[src/rtl/psec5_spi_pkg.sv]
// -----------------------------------------------------------------------------
// psec5_spi_pkg
// Shared definitions for the SPI configuration master: FSM state encoding,
// frame geometry, the queued command record and the slave register map.
// -----------------------------------------------------------------------------
package psec5_spi_pkg;

    typedef enum logic [1:0] {
        IDLE,
        SHIFT_LO,
        SHIFT_HI,
        GAP
    } spi_state_t;

    localparam int FRAME_BITS = 16;

    // Slave register map
    localparam logic [7:0] ADDR_TRIG_MASK = 8'd1;
    localparam logic [7:0] ADDR_INSTR     = 8'd2;
    localparam logic [7:0] ADDR_MODE      = 8'd3;

    // One queued write; the packed layout puts addr in the low byte so that
    // shifting the whole record right sends address first, LSB first.
    typedef struct packed {
        logic [7:0] data;
        logic [7:0] addr;
    } spi_cmd_t;

endpackage

[src/rtl/spi_cmd_fifo.sv]
// -----------------------------------------------------------------------------
// spi_cmd_fifo
// Synchronous command queue for the SPI configuration master.
//   iclk, rstn  : clock, asynchronous active-low reset
//   flush       : synchronous clear; any coincident push/pop is dropped
//   push, pop   : requests; push ignored when full, pop ignored when empty
//   wr_data     : command to enqueue
//   rd_data     : command at the head (valid while !empty)
//   full, empty : queue status
//   level       : number of stored entries (0..DEPTH)
// DEPTH must be a power of two so the pointers wrap naturally.
// -----------------------------------------------------------------------------
module spi_cmd_fifo
    import psec5_spi_pkg::*;
#(
    parameter int DEPTH = 4
) (
    input  logic                   iclk,
    input  logic                   rstn,
    input  logic                   flush,
    input  logic                   push,
    input  logic                   pop,
    input  spi_cmd_t               wr_data,
    output spi_cmd_t               rd_data,
    output logic                   full,
    output logic                   empty,
    output logic [$clog2(DEPTH):0] level
);

    localparam int          AW         = $clog2(DEPTH);
    localparam logic [AW:0] FULL_LEVEL = (AW + 1)'(DEPTH);

    spi_cmd_t      mem [DEPTH];
    logic [AW-1:0] wr_ptr;
    logic [AW-1:0] rd_ptr;
    logic          do_push;
    logic          do_pop;

    assign full    = (level == FULL_LEVEL);
    assign empty   = (level == '0);
    assign do_push = push && !full  && !flush;
    assign do_pop  = pop  && !empty && !flush;
    assign rd_data = mem[rd_ptr];

    // NOTE: state registers use non-blocking assignments so every flop in the
    // block samples the pre-edge values, independent of statement order.
    always_ff @(posedge iclk or negedge rstn) begin
        if (!rstn) begin
            wr_ptr <= '0;
            rd_ptr <= '0;
            level  <= '0;
        end else if (flush) begin
            wr_ptr <= '0;
            rd_ptr <= '0;
            level  <= '0;
        end else begin
            if (do_push) wr_ptr <= wr_ptr + AW'(1);
            if (do_pop)  rd_ptr <= rd_ptr + AW'(1);
            case ({do_push, do_pop})
                2'b10:   level <= level + (AW + 1)'(1);
                2'b01:   level <= level - (AW + 1)'(1);
                default: ;
            endcase
        end
    end

    // NOTE: the storage array has no reset; emptiness is tracked by the
    // pointers and level, so stale entries are never observed.
    always_ff @(posedge iclk) begin
        if (do_push) mem[wr_ptr] <= wr_data;
    end

endmodule

[src/rtl/spi_cfg_master.sv]
// -----------------------------------------------------------------------------
// spi_cfg_master
// Queues register writes and shifts each one out as a 16-bit SPI frame
// (address byte then data byte, each LSB first; slave samples on sclk rise).
//   iclk, rstn  : clock, asynchronous active-low reset
//   cmd_valid   : command offered; accepted when cmd_ready is high
//   cmd_addr    : target register address
//   cmd_data    : register write data
//   cmd_ready   : queue not full
//   flush       : empty the queue and abort the frame in flight
//   sclk_out    : serial clock, idles low
//   serial_out  : serial data, changes only while sclk_out is low
//   busy        : frame in progress / gap pending, or queue non-empty
//   done        : one-cycle pulse per completed frame
//   fifo_level  : number of queued commands
// -----------------------------------------------------------------------------
module spi_cfg_master
    import psec5_spi_pkg::*;
#(
    parameter int CLK_DIV    = 2,
    parameter int GAP_CYCLES = 2,
    parameter int FIFO_DEPTH = 4
) (
    input  logic                        iclk,
    input  logic                        rstn,
    input  logic                        cmd_valid,
    input  logic [7:0]                  cmd_addr,
    input  logic [7:0]                  cmd_data,
    output logic                        cmd_ready,
    input  logic                        flush,
    output logic                        sclk_out,
    output logic                        serial_out,
    output logic                        busy,
    output logic                        done,
    output logic [$clog2(FIFO_DEPTH):0] fifo_level
);

    localparam logic [3:0] DIV_LAST = 4'(CLK_DIV - 1);
    localparam logic [3:0] GAP_LAST = 4'(GAP_CYCLES - 1);
    localparam logic [3:0] BIT_LAST = 4'(FRAME_BITS - 1);

    spi_state_t             state;
    logic [3:0]             div_cnt;    // cycles spent in the current phase
    logic [3:0]             bit_cnt;    // index of the bit on the wire
    logic [FRAME_BITS-1:0]  shreg;
    spi_cmd_t               head;
    logic                   fifo_full;
    logic                   fifo_empty;
    logic                   pop;

    // Flush wins over a pop so an aborted queue is never partly consumed.
    assign pop       = (state == IDLE) && !fifo_empty && !flush;
    assign cmd_ready = !fifo_full;
    assign busy      = (state != IDLE) || !fifo_empty;

    spi_cmd_fifo #(
        .DEPTH   (FIFO_DEPTH)
    ) u_fifo (
        .iclk    (iclk),
        .rstn    (rstn),
        .flush   (flush),
        .push    (cmd_valid),
        .pop     (pop),
        .wr_data ({cmd_data, cmd_addr}),
        .rd_data (head),
        .full    (fifo_full),
        .empty   (fifo_empty),
        .level   (fifo_level)
    );

    always_ff @(posedge iclk or negedge rstn) begin
        if (!rstn) begin
            state      <= IDLE;
            div_cnt    <= '0;
            bit_cnt    <= '0;
            shreg      <= '0;
            sclk_out   <= 1'b0;
            serial_out <= 1'b0;
            done       <= 1'b0;
        end else begin
            done <= 1'b0;
            if (flush) begin
                // Abort: drop to GAP with the line quiet and no done pulse.
                state      <= GAP;
                div_cnt    <= '0;
                bit_cnt    <= '0;
                sclk_out   <= 1'b0;
                serial_out <= 1'b0;
            end else begin
                case (state)
                    IDLE: begin
                        if (!fifo_empty) begin
                            shreg      <= head;
                            serial_out <= head.addr[0];
                            bit_cnt    <= '0;
                            div_cnt    <= '0;
                            state      <= SHIFT_LO;
                        end
                    end
                    SHIFT_LO: begin
                        if (div_cnt == DIV_LAST) begin
                            div_cnt  <= '0;
                            sclk_out <= 1'b1;
                            state    <= SHIFT_HI;
                        end else begin
                            div_cnt <= div_cnt + 4'd1;
                        end
                    end
                    SHIFT_HI: begin
                        if (div_cnt == DIV_LAST) begin
                            div_cnt  <= '0;
                            sclk_out <= 1'b0;
                            if (bit_cnt == BIT_LAST) begin
                                serial_out <= 1'b0;
                                done       <= 1'b1;
                                state      <= GAP;
                            end else begin
                                // Next bit is presented on the falling edge so
                                // it is stable for the following rise.
                                bit_cnt    <= bit_cnt + 4'd1;
                                shreg      <= shreg >> 1;
                                serial_out <= shreg[1];
                                state      <= SHIFT_LO;
                            end
                        end else begin
                            div_cnt <= div_cnt + 4'd1;
                        end
                    end
                    GAP: begin
                        if (div_cnt == GAP_LAST) begin
                            div_cnt <= '0;
                            state   <= IDLE;
                        end else begin
                            div_cnt <= div_cnt + 4'd1;
                        end
                    end
                    default: state <= IDLE;
                endcase
            end
        end
    end

endmodule
[config.mk]
export PLATFORM = ihp-sg13g2
export DESIGN_NAME = spi_cfg_master
export DESIGN_NICKNAME = d
export VERILOG_FILES = /design/src/rtl/psec5_spi_pkg.sv /design/src/rtl/spi_cmd_fifo.sv /design/src/rtl/spi_cfg_master.sv
export SDC_FILE = /design/constraint.sdc
export NUM_CORES = 1
export LEC_CHECK = 0
export ABC_AREA = 1
export BUFFER_PORTS_ARGS = -buffer_cell sg13g2_buf_2
export CAP_MARGIN = 25
export CELL_PAD_IN_SITES_DETAIL_PLACEMENT = 1
export CELL_PAD_IN_SITES_GLOBAL_PLACEMENT = 2
export CORE_MARGIN = 20
export CORE_UTILIZATION = 30
export DETAILED_ROUTE_END_ITERATION = 10
export GPL_TIMING_DRIVEN = 0
export PLACE_DENSITY_LB_ADDON = 0.08
export SYNTH_ARGS = -nofsm -noshare
export SYNTH_HDL_FRONTEND = slang
export SYNTH_SLANG_ARGS = --single-unit
[constraint.sdc]
create_clock -name iclk -period 2.3 [get_ports iclk]
set_clock_uncertainty 0.15 [all_clocks]
set_input_delay 0.345 -clock iclk [delete_from_list [all_inputs] [get_ports iclk]]
set_output_delay 0.345 -clock iclk [all_outputs]
set_load 0.1 [all_outputs]
==> flow_metrics.py, run 1 <==
metrics = {
    "timing": {
        "drv_slew": 0,
        "timing.final.crit_share": 0.9161,
        "setup_ws_ns": 0.1930,
        "max_slew_margin": 0.8906,
        "clock.fmax_mhz": 474.6,
        "max_slew.worst_pin.slew_ns": 0.2743,
        "period_minus_slack_ns": 2.107,
        "hold_viol": 0,
        "drv_fanout": 1,
        "rsz0062_at_grt": "false",
        "finalSetupViolations": 0,
        "setup-tns-final_ns": 0,
    },
    "setup_path": {
        "arrival_ns": 2.14,
        "endpoint_kind": "register",
        "critPathMaxFanout": 8,
        "worstSetupStartpoint": "flush",
        "worstPathRequired_ns": 2.33,
        "start_kind": "input port",
        "critical_path_class": "input port to register",
        "r2r_start": "bit_cnt[0]$_DFFE_PN0P_",
    },
    "global_route": {
        "antenna_found_initial": 0,
        "gr-total-overflow": 0,
        "grt_usage": 0.06561,
        "first_global_vias": 4507,
        "grt_pass1_wl_um": 32300,
        "grt_max_degree": 17,
    },
    "floorplan": {
        "die_h_um": 213.1,
        "tap_cells": 0,
        "initial_core_util": 0.3058,
        "die_width_um": 213.1,
        "core_mm2": 0.02939,
        "die_area_mm2": 0.04541,
        "io_pins": 28,
        "num_rows": 45,
    },
    "synthesis": {
        "yosys_register_bits": 99,
        "yosys_warnings": 1,
        "syn_area_mm2": 0.008989,
        "synth.distinct_cells": 22,
        "synthesis.instances": 598,
        "synth_area_per_cell_um2": 15.03,
        "yosysSeqAreaShare": 0.5396,
    },
    "layout": {
        "final_common_cell": "nand2_1",
        "final_cell_mix": "nand2_1, dfrbpq_1, o21ai_1",
        "nNetsFinal": 761,
        "diodes": 0,
        "syn_to_final_growth_pct": 19.76,
        "layout-drive-gt1-share": 0.1316,
        "fillers": 2144,
    },
    "clocking": {
        "clk_pin_slew_ns": 0.03,
        "clock_latency_ns": 0.30,
        "cts.sinks": 99,
        "cts_tree": "done",
        "clk_path_buf_depth": 2,
        "root_buffer": "buf_8",
        "cts-htree-levels": 4,
        "cts_buffers": 17,
    },
    "run_status": {
        "violations": "max-fanout violations",
        "status": "complete, but fails checks",
    },
    "power": {
        "ir_worst_vdd_mv": 11.17,
        "p_leak_uw": 1.146,
        "p_per_area_mw_per_mm2": 530.6,
        "p_total_uw": 5712,
    },
    "detailed_routing": {
        "drtIter0Drc": 96,
        "wl_metal4_um": 234,
        "routed_via_density": 5.513,
        "drcViolationCount": 0,
        "wl_metal3_um": 9535,
        "top_layer_used": "Metal4",
        "wl_metal2_um": 11510,
        "num_vias": 4146,
        "drtAntennaViolNets": 0,
        "wl_per_cell_um": 28.29,
        "dr.pass1.iters": 4,
        "wl_um": 21280,
    },
    "placement": {
        "finalWeightedCongestion": 0.4726,
        "pre_cts_ws_ns": 0.2537,
        "portBuffers": 26,
        "dp_hpwl_um": 16660,
    },
    "worst_hold_path": {
        "min_path_type": "input port to asynchronous set/reset pin",
    },
    "flow_run": {
        "cap_viol_max_count": 0,
    },
}
-- metrics by stage --
step                hold slack (ns)  instances  area (µm²)  utilization
floorplan                    0.1154        661        9446            -
global placement             0.1273        687        9682       0.3294
detailed placement           0.1311        721        9928       0.3378
CTS                        0.005173        751       10750       0.3657
global route                0.07458        752       10760       0.3662
finish                      0.09401        752       10760       0.3662
-- critical path, cell delays in order --
cell	delay (ns)
dlygate4sd3_1	0.38
buf_8	0.09
buf_1	0.17
nor2_2	0.09
nor2b_2	0.13
nand3_1	0.18
buf_8	0.13
buf_1	0.17
buf_8	0.13
buf_1	0.20
nand2_2	0.06
nand2_1	0.06
-- area by class of cell --
| cell class | count | area, µm² | area share |
|---|---|---|---|
| Sequential cell | 99 | 4850 | 0.4505 |
| Clock inverter | 13 | 70.76 | 0.006573 |
| Tie cell | 64 | 464.5 | 0.04315 |
| Inverter | 57 | 319.3 | 0.02966 |
| Buffer | 35 | 442.7 | 0.04113 |
| Clock buffer | 17 | 749.3 | 0.06961 |
| Timing Repair Buffer | 61 | 499.0 | 0.04635 |
| Multi-Input combinational cell | 406 | 3369 | 0.3130 |
-- cells in the mapped netlist (all sizes together) --
| cell | count | area [µm²] |
|---|---|---|
| nand2 | 207 | 1557 |
| dfrbpq | 99 | 4850 |
| o21ai | 87 | 789.3 |
| nand3 | 62 | 562.5 |
| inv | 57 | 319.3 |
| buf | 35 | 442.7 |
| nor2 | 23 | 185.1 |
| a21oi | 11 | 99.79 |
| nor3 | 5 | 45.36 |
| nor2b | 3 | 38.10 |
| a21o | 2 | 25.40 |
| a22oi | 2 | 21.70 |
| nand2b | 2 | 18.14 |
| nand3b | 1 | 12.70 |
| tiehi | 1 | 7.258 |
| xnor2 | 1 | 14.52 |
-- where the power goes --
part | total, µW | switching (µW) | internal (µW)
clock network | 1610 | 549 | 1060
registers | 3170 | 169 | 3000
logic | 929 | 599 | 331
-- sequential cells by signal, indices dropped and copies added, names as in the netlist, 2 cells and up --
signal and cells:
u_fifo.level 3, u_fifo.mem 64, shreg 15, div_cnt 4, u_fifo.rd_ptr 2, bit_cnt 4, state 2, u_fifo.wr_ptr 2
-- repair_timing --
item,4_1_cts,5_1_grt
setup buffers,0,0
hold endpoints to repair,0,1
hold buffers,0,1
resized for setup,0,0
endpoints found under the setup margin,0,0
-- layer usage --
metal | GRT usage | vias up
Metal4 | 0 | 0
Metal1 | - | 2224
Metal2 | 0.1635 | 1895
Metal5 | 0 | -
Metal3 | 0.1054 | 27
-- path summary, 6_finish.rpt --
| check | endpoint | slack, ns | cells past startpoint |
|---|---|---|---|
| max | shreg[11]$_DFFE_PN0P_ | 0.19 | 12 |
| min | shreg[6]$_DFFE_PN0P_ | 0.09 | 1 |
| max reg2reg | shreg[11]$_DFFE_PN0P_ | 0.53 | 11 |
| min reg2reg | u_fifo.mem[2][2]$_DFFE_PP_ | 0.14 | 2 |
| max in group asynchronous | shreg[13]$_DFFE_PN0P_ | 1.32 | 3 |
| min in group iclk | u_fifo.mem[2][2]$_DFFE_PP_ | 0.13 | 3 |
-- cells by family (layout without fill, tap and decap cells) --
kind of cell           count (synthesis)  in the layout  share of synthesized area
AO/OA/AOI/OAI                        102            102                     0.1042
flip-flops                            99             99                     0.5396
buffers and inverters                 92            183                    0.08478
XOR/XNOR                               1              1                   0.001615
other                                  1             64                  0.0008074
AND/OR/NAND/NOR                      303            303                     0.2691
No activity file was read; power rests on OpenSTA's default activity.
==> run 2: changes to the inputs <==
Settings changed: ABC_AREA 1 to 0, ABC_CLOCK_PERIOD_IN_PS set to 2300, SETUP_SLACK_MARGIN set to 0.1.
==> flow_metrics.py, run 2 <==
metrics = {
    "placement": {
        "finalWeightedCongestion": 0.5044,
        "portBuffers": 27,
        "dp_hpwl_um": 11730,
        "placed_cell_area_mm2": 0.009480,
    },
    "timing": {
        "max_slew.worst_pin.slew_ns": 0.4355,
        "drv_slew": 0,
        "timing.final.crit_share": 0.8958,
        "setup-tns-final_ns": 0,
        "hold_viol": 0,
        "period_minus_slack_ns": 2.060,
        "rsz0062_at_grt": "false",
        "drv_fanout": 1,
        "clock.fmax_mhz": 485.4,
        "finalSetupViolations": 0,
        "hold-worst-slack_ns": 0.1080,
        "max_slew_margin": 0.8263,
    },
    "synthesis": {
        "syn_area_mm2": 0.008633,
        "yosys_warnings": 1,
        "yosysTopAreaCell": "dfrbpq_1",
        "yosysSeqAreaShare": 0.5618,
        "synth_commonest_cells": "dfrbpq_1, mux2_1, mux4_1",
        "ys_top_cells_by_area": "dfrbpq_1, mux2_1, mux4_1",
        "ys.flop_type": "dfrbpq_1",
        "synth_top_area_frac": 0.5618,
        "synthesis.instances": 347,
        "synth.distinct_cells": 33,
        "synth_area_per_cell_um2": 24.88,
        "yosys_register_bits": 99,
        "synth.most_common_cell": "dfrbpq_1",
    },
    "detailed_routing": {
        "drtIter0Drc": 92,
        "drcViolationCount": 0,
        "routed_via_density": 5.932,
        "wl_per_cell_um": 32.56,
        "dr.pass1.iters": 4,
        "wl_metal4_um": 23,
        "wl_um": 15860,
        "drtAntennaViolNets": 0,
        "wl_metal2_um": 8675,
        "wl_metal3_um": 7160,
        "num_vias": 2889,
    },
    "setup_path": {
        "start_kind": "register",
        "arrival_ns": 2.09,
        "critPathMaxFanout": 8,
        "endpoint_kind": "register",
        "critical_path_class": "register to register",
        "worstPathRequired_ns": 2.33,
    },
    "floorplan": {
        "num_rows": 44,
        "initial_core_util": 0.3063,
        "die_h_um": 209.6,
        "die_area_mm2": 0.04395,
        "core_mm2": 0.02818,
        "die_width_um": 209.6,
        "io_pins": 28,
        "tap_cells": 0,
    },
    "layout": {
        "final_cell_mix": "dfrbpq_1, mux2_1, tiehi",
        "multi_input_area_mm2": 0.003391,
        "final_common_cell": "dfrbpq_1",
        "fillers": 1866,
        "layout-drive-gt1-share": 0.1725,
        "diodes": 0,
        "top_register": "u_fifo.mem",
        "seqCellArea_mm2": 0.004850,
        "syn_to_final_growth_pct": 19.31,
        "fin_util": 0.3655,
        "nNetsFinal": 496,
        "fin_area_mm2": 0.01030,
        "top_regs": "u_fifo.mem: 64 flops, shreg: 15 flops",
        "largest_reg_flops": 64,
    },
    "clocking": {
        "cts.sinks": 99,
        "cts_setup_buffers": 0,
        "post_cts_resized": 0,
        "cts_tree": "done",
        "clk_pin_slew_ns": 0.03,
        "clock_latency_ns": 0.30,
        "root_buffer": "buf_8",
        "ctsHoldBuffers": 0,
        "cts-htree-levels": 4,
        "clk_path_buf_depth": 2,
        "cts_buffers": 17,
    },
    "run_status": {
        "violations": "max-fanout violations",
        "status": "complete, but fails checks",
    },
    "global_route": {
        "gr-total-overflow": 0,
        "grt_pass1_wl_um": 24440,
        "antenna_found_initial": 0,
        "first_global_vias": 3306,
        "grt_max_degree": 17,
        "grt_usage": 0.05061,
    },
    "power": {
        "p_per_area_mw_per_mm2": 511.0,
        "p_total_uw": 5263,
        "p_leak_uw": 1.147,
        "ir_worst_vdd_mv": 5.765,
    },
    "flow_run": {
        "cap_viol_max_count": 0,
    },
    "worst_hold_path": {
        "min_path_type": "input port to register",
    },
}
-- run 2: final timing paths --
path | end | cells past startpoint | startpoint | slack, ns
worst max-delay path | shreg[3]$_DFFE_PN0P_ | 7 | u_fifo.rd_ptr[0]$_DFFE_PN0P_ | 0.24
worst min-delay path | u_fifo.mem[3][10]$_DFFE_PP_ | 2 | cmd_data[2] | 0.11
worst max register to register | shreg[3]$_DFFE_PN0P_ | 7 | u_fifo.rd_ptr[0]$_DFFE_PN0P_ | 0.24
worst min register to register | bit_cnt[3]$_DFFE_PN0P_ | 2 | bit_cnt[3]$_DFFE_PN0P_ | 0.14
max in group asynchronous | shreg[10]$_DFFE_PN0P_ | 4 | rstn | 1.06
min in group asynchronous | state[0]$_DFFE_PN0P_ | 2 | rstn | 0.32
-- run 2: metal layers --
metal   global-route usage  share of wire
Metal2              0.1233           0.55
Metal3             0.08333           0.45
Metal4                   0         0.0015
Metal5                   0              0
-- run 2: cell type report --
type                       instances  area share
inverter                           6    0.003171
clock buffer                      17     0.07275
tie                               64     0.04509
sequential                        99      0.4708
timing repair buffer              47     0.03787
buffer                            24     0.03417
multi-input combinational        217      0.3292
clock inverter                    13    0.006870
-- run 2: per-stage QoR --
step           setup WS, ns  std cells
6_report             0.2397        487
3_3_place_gp         0.7858        437
4_1_cts              0.1853        487
3_5_place_dp         0.1954        457
2_1_floorplan        0.5946        410
5_1_grt              0.1036        487
-- run 2: power breakdown --
part | switching (µW) | internal [µW] | total (µW)
Combinational | 208 | 387 | 595
Clock | 534 | 1060 | 1590
Sequential | 151 | 2920 | 3080
Total | 893 | 4370 | 5260
-- run 2: kinds of logic (layout without fill, tap and decap cells) --
group / Yosys count / after routing / synth area share
xor gates and xnor gates: 4 / 4 / 0.006726
other: 1 / 64 / 0.0008407
muxes: 112 / 112 / 0.2751
buffers and inverters: 30 / 107 / 0.04456
AOI/OAI and AO/OA: 29 / 29 / 0.03488
and+or+nand+nor: 72 / 72 / 0.07608
DFF: 99 / 99 / 0.5618
-- run 2: worst max-delay path, cell delays in order, from the launching register on --
cell and delay, ns:
dfrbpq_1 0.17, buf_4 0.10, buf_1 0.35, buf_2 0.21, buf_1 0.37, mux4_1 0.34
mux2_2 0.14, mux2_1 0.11
==> run 3: changes to the inputs <==
Settings changed: ABC_CLOCK_PERIOD_IN_PS 2300 to 2000.
Clock period 2.3 ns to 2 ns, I/O delays scaled along.
==> flow_metrics.py, run 3 (synthesis results as in run 2) <==
metrics = {
    "run_status": {
        "status": "complete, but fails checks",
        "violations": "max-fanout violations",
    },
    "clocking": {
        "clk_path_buf_depth": 2,
        "cts.sinks": 99,
        "root_buffer": "buf_8",
        "cts_buffers": 17,
        "clock_latency_ns": 0.30,
        "cts_tree": "done",
        "ctsHoldBuffers": 0,
        "cts-htree-levels": 4,
        "clk_pin_slew_ns": 0.03,
    },
    "detailed_routing": {
        "wl_metal3_um": 7158,
        "routed_via_density": 5.880,
        "wl_metal2_um": 8769,
        "drtIter0Drc": 76,
        "wl_per_cell_um": 32.54,
        "wl_metal4_um": 49,
        "wl_um": 15980,
        "dr.pass1.iters": 4,
        "drtAntennaViolNets": 0,
        "drcViolationCount": 0,
        "num_vias": 2887,
    },
    "floorplan": {
        "io_pins": 28,
        "core_mm2": 0.02818,
        "die_area_mm2": 0.04395,
        "initial_core_util": 0.3063,
        "num_rows": 44,
        "die_h_um": 209.6,
        "tap_cells": 0,
        "die_width_um": 209.6,
    },
    "global_route": {
        "first_global_vias": 3307,
        "antenna_found_initial": 0,
        "grt_pass1_wl_um": 24650,
        "grt_usage": 0.05105,
        "grtUsagemetal4": 0,
        "grt_max_degree": 17,
        "grt_use_metal3": 0.08380,
        "use_metal2": 0.1247,
        "busiest_layer": "Metal2",
        "gr-total-overflow": 0,
    },
    "setup_path": {
        "rr_endpoint": "u_fifo.mem[0][11]$_DFFE_PP_",
        "start_kind": "register",
        "endpoint_kind": "register",
        "critPathMaxFanout": 8,
        "worstPathRequired_ns": 2.03,
        "crit_path_end": "u_fifo.mem[0][11]$_DFFE_PP_",
        "arrival_ns": 1.77,
        "r2r_start": "u_fifo.level[1]$_DFFE_PN0P_",
        "r2r_cells": 9,
        "worstSetupStartpoint": "u_fifo.level[1]$_DFFE_PN0P_",
        "rrSetupSlack_ns": 0.26,
        "critical_path_class": "register to register",
    },
    "layout": {
        "syn_to_final_growth_pct": 19.97,
        "multi_input_area_mm2": 0.003391,
        "stdcell_count": 491,
        "diodes": 0,
        "fillers": 1866,
        "nNetsFinal": 500,
        "fin_util": 0.3675,
        "largest_reg_flops": 64,
        "seqCellArea_mm2": 0.004850,
        "top_register": "u_fifo.mem",
        "layout-drive-gt1-share": 0.1894,
        "final_common_cell": "dfrbpq_1",
        "top_regs": "u_fifo.mem: 64 flops, shreg: 15 flops",
        "final_cell_mix": "dfrbpq_1, mux2_1, tiehi",
    },
    "flow_run": {
        "cap_viol_max_count": 0,
    },
    "power": {
        "p_per_area_mw_per_mm2": 585.0,
        "ir_worst_vdd_mv": 4.628,
        "p_leak_uw": 1.144,
    },
    "timing": {
        "period_minus_slack_ns": 1.741,
        "setup_ws_ns": 0.2592,
        "timing.final.crit_share": 0.8704,
        "drv_fanout": 1,
        "rsz0062_at_grt": "true",
        "max_slew_margin": 0.8741,
        "hold_viol": 0,
        "drv_slew": 0,
        "max_slew.worst_pin.slew_ns": 0.3156,
        "finalSetupViolations": 0,
        "clock.fmax_mhz": 574.4,
    },
    "placement": {
        "dp_hpwl_um": 11730,
        "portBuffers": 27,
        "finalWeightedCongestion": 0.5044,
        "pre_cts_ws_ns": -0.1046,
        "placedCellCount": 457,
    },
    "worst_hold_path": {
        "min_path_type": "input port to register",
    },
}
==> run 3: worst min-delay path by stage <==
stage,startpoint,cells after the start,to,slack [ns]
final,cmd_data[2],2,u_fifo.mem[3][10]$_DFFE_PP_,0.06
after global routing,cmd_addr[0],2,u_fifo.mem[1][0]$_DFFE_PP_,0.04
after CTS,cmd_data[2],2,u_fifo.mem[2][10]$_DFFE_PP_,0.04
after detailed placement,bit_cnt[3]$_DFFE_PN0P_,2,bit_cnt[3]$_DFFE_PN0P_,0.14
after global placement,bit_cnt[3]$_DFFE_PN0P_,2,bit_cnt[3]$_DFFE_PN0P_,0.13
after floorplan,bit_cnt[3]$_DFFE_PN0P_,2,bit_cnt[3]$_DFFE_PN0P_,0.11
==> run 3: repair_timing <==
action                     4_1_cts  5_1_grt
gates resized for setup          6        5
setup buffers                    1        3
setup endpoints to repair       26       33
pin swaps                        1        0
==> run 3: through the flow <==
step / setup TNS [ns] / power, µW / instance area, µm² / hold WS [ns]
after CTS: 0 / 6123 / 10320 / 0.04130
after global placement: 0 / 4220 / 9335 / 0.1325
final: 0 / 6059 / 10360 / 0.06390
after global routing: 0 / 6293 / 10360 / 0.04103
after detailed placement: -0.6857 / 4256 / 9480 / 0.1354
after floorplan: 0 / 4057 / 9090 / 0.1118
==> run 3: per-layer routing <==
| metal | up-vias | part of all wire |
|---|---|---|
| Metal5 | - | 0 |
| Metal4 | 0 | 0.0031 |
| Metal3 | 10 | 0.45 |
| Metal2 | 1303 | 0.55 |
| Metal1 | 1574 | - |
==> run 3: cell type report <==
class / count / share of cell area
Buffer: 24 / 0.03504
Clock buffer: 17 / 0.07235
Clock inverter: 13 / 0.006833
Inverter: 6 / 0.003153
Multi-Input combinational cell: 217 / 0.3274
Sequential cell: 99 / 0.4683
Tie cell: 64 / 0.04485
Timing Repair Buffer: 51 / 0.04205
==> run 3: worst max-delay path, cell delays in order (launching register included) <==
cell and delay, ns:
dfrbpq_1 0.18, buf_4 0.09, buf_1 0.15, nor2_1 0.11
a21oi_2 0.15, nand4_1 0.15, buf_2 0.19, buf_8 0.12
buf_2 0.16, mux2_1 0.16
==> run 3: where the power goes <==
part | total (µW) | switching, µW | internal (µW)
Sequential | 3540 | 174 | 3360
Clock | 1830 | 617 | 1220
Combinational | 687 | 240 | 446
Total | 6060 | 1030 | 5030
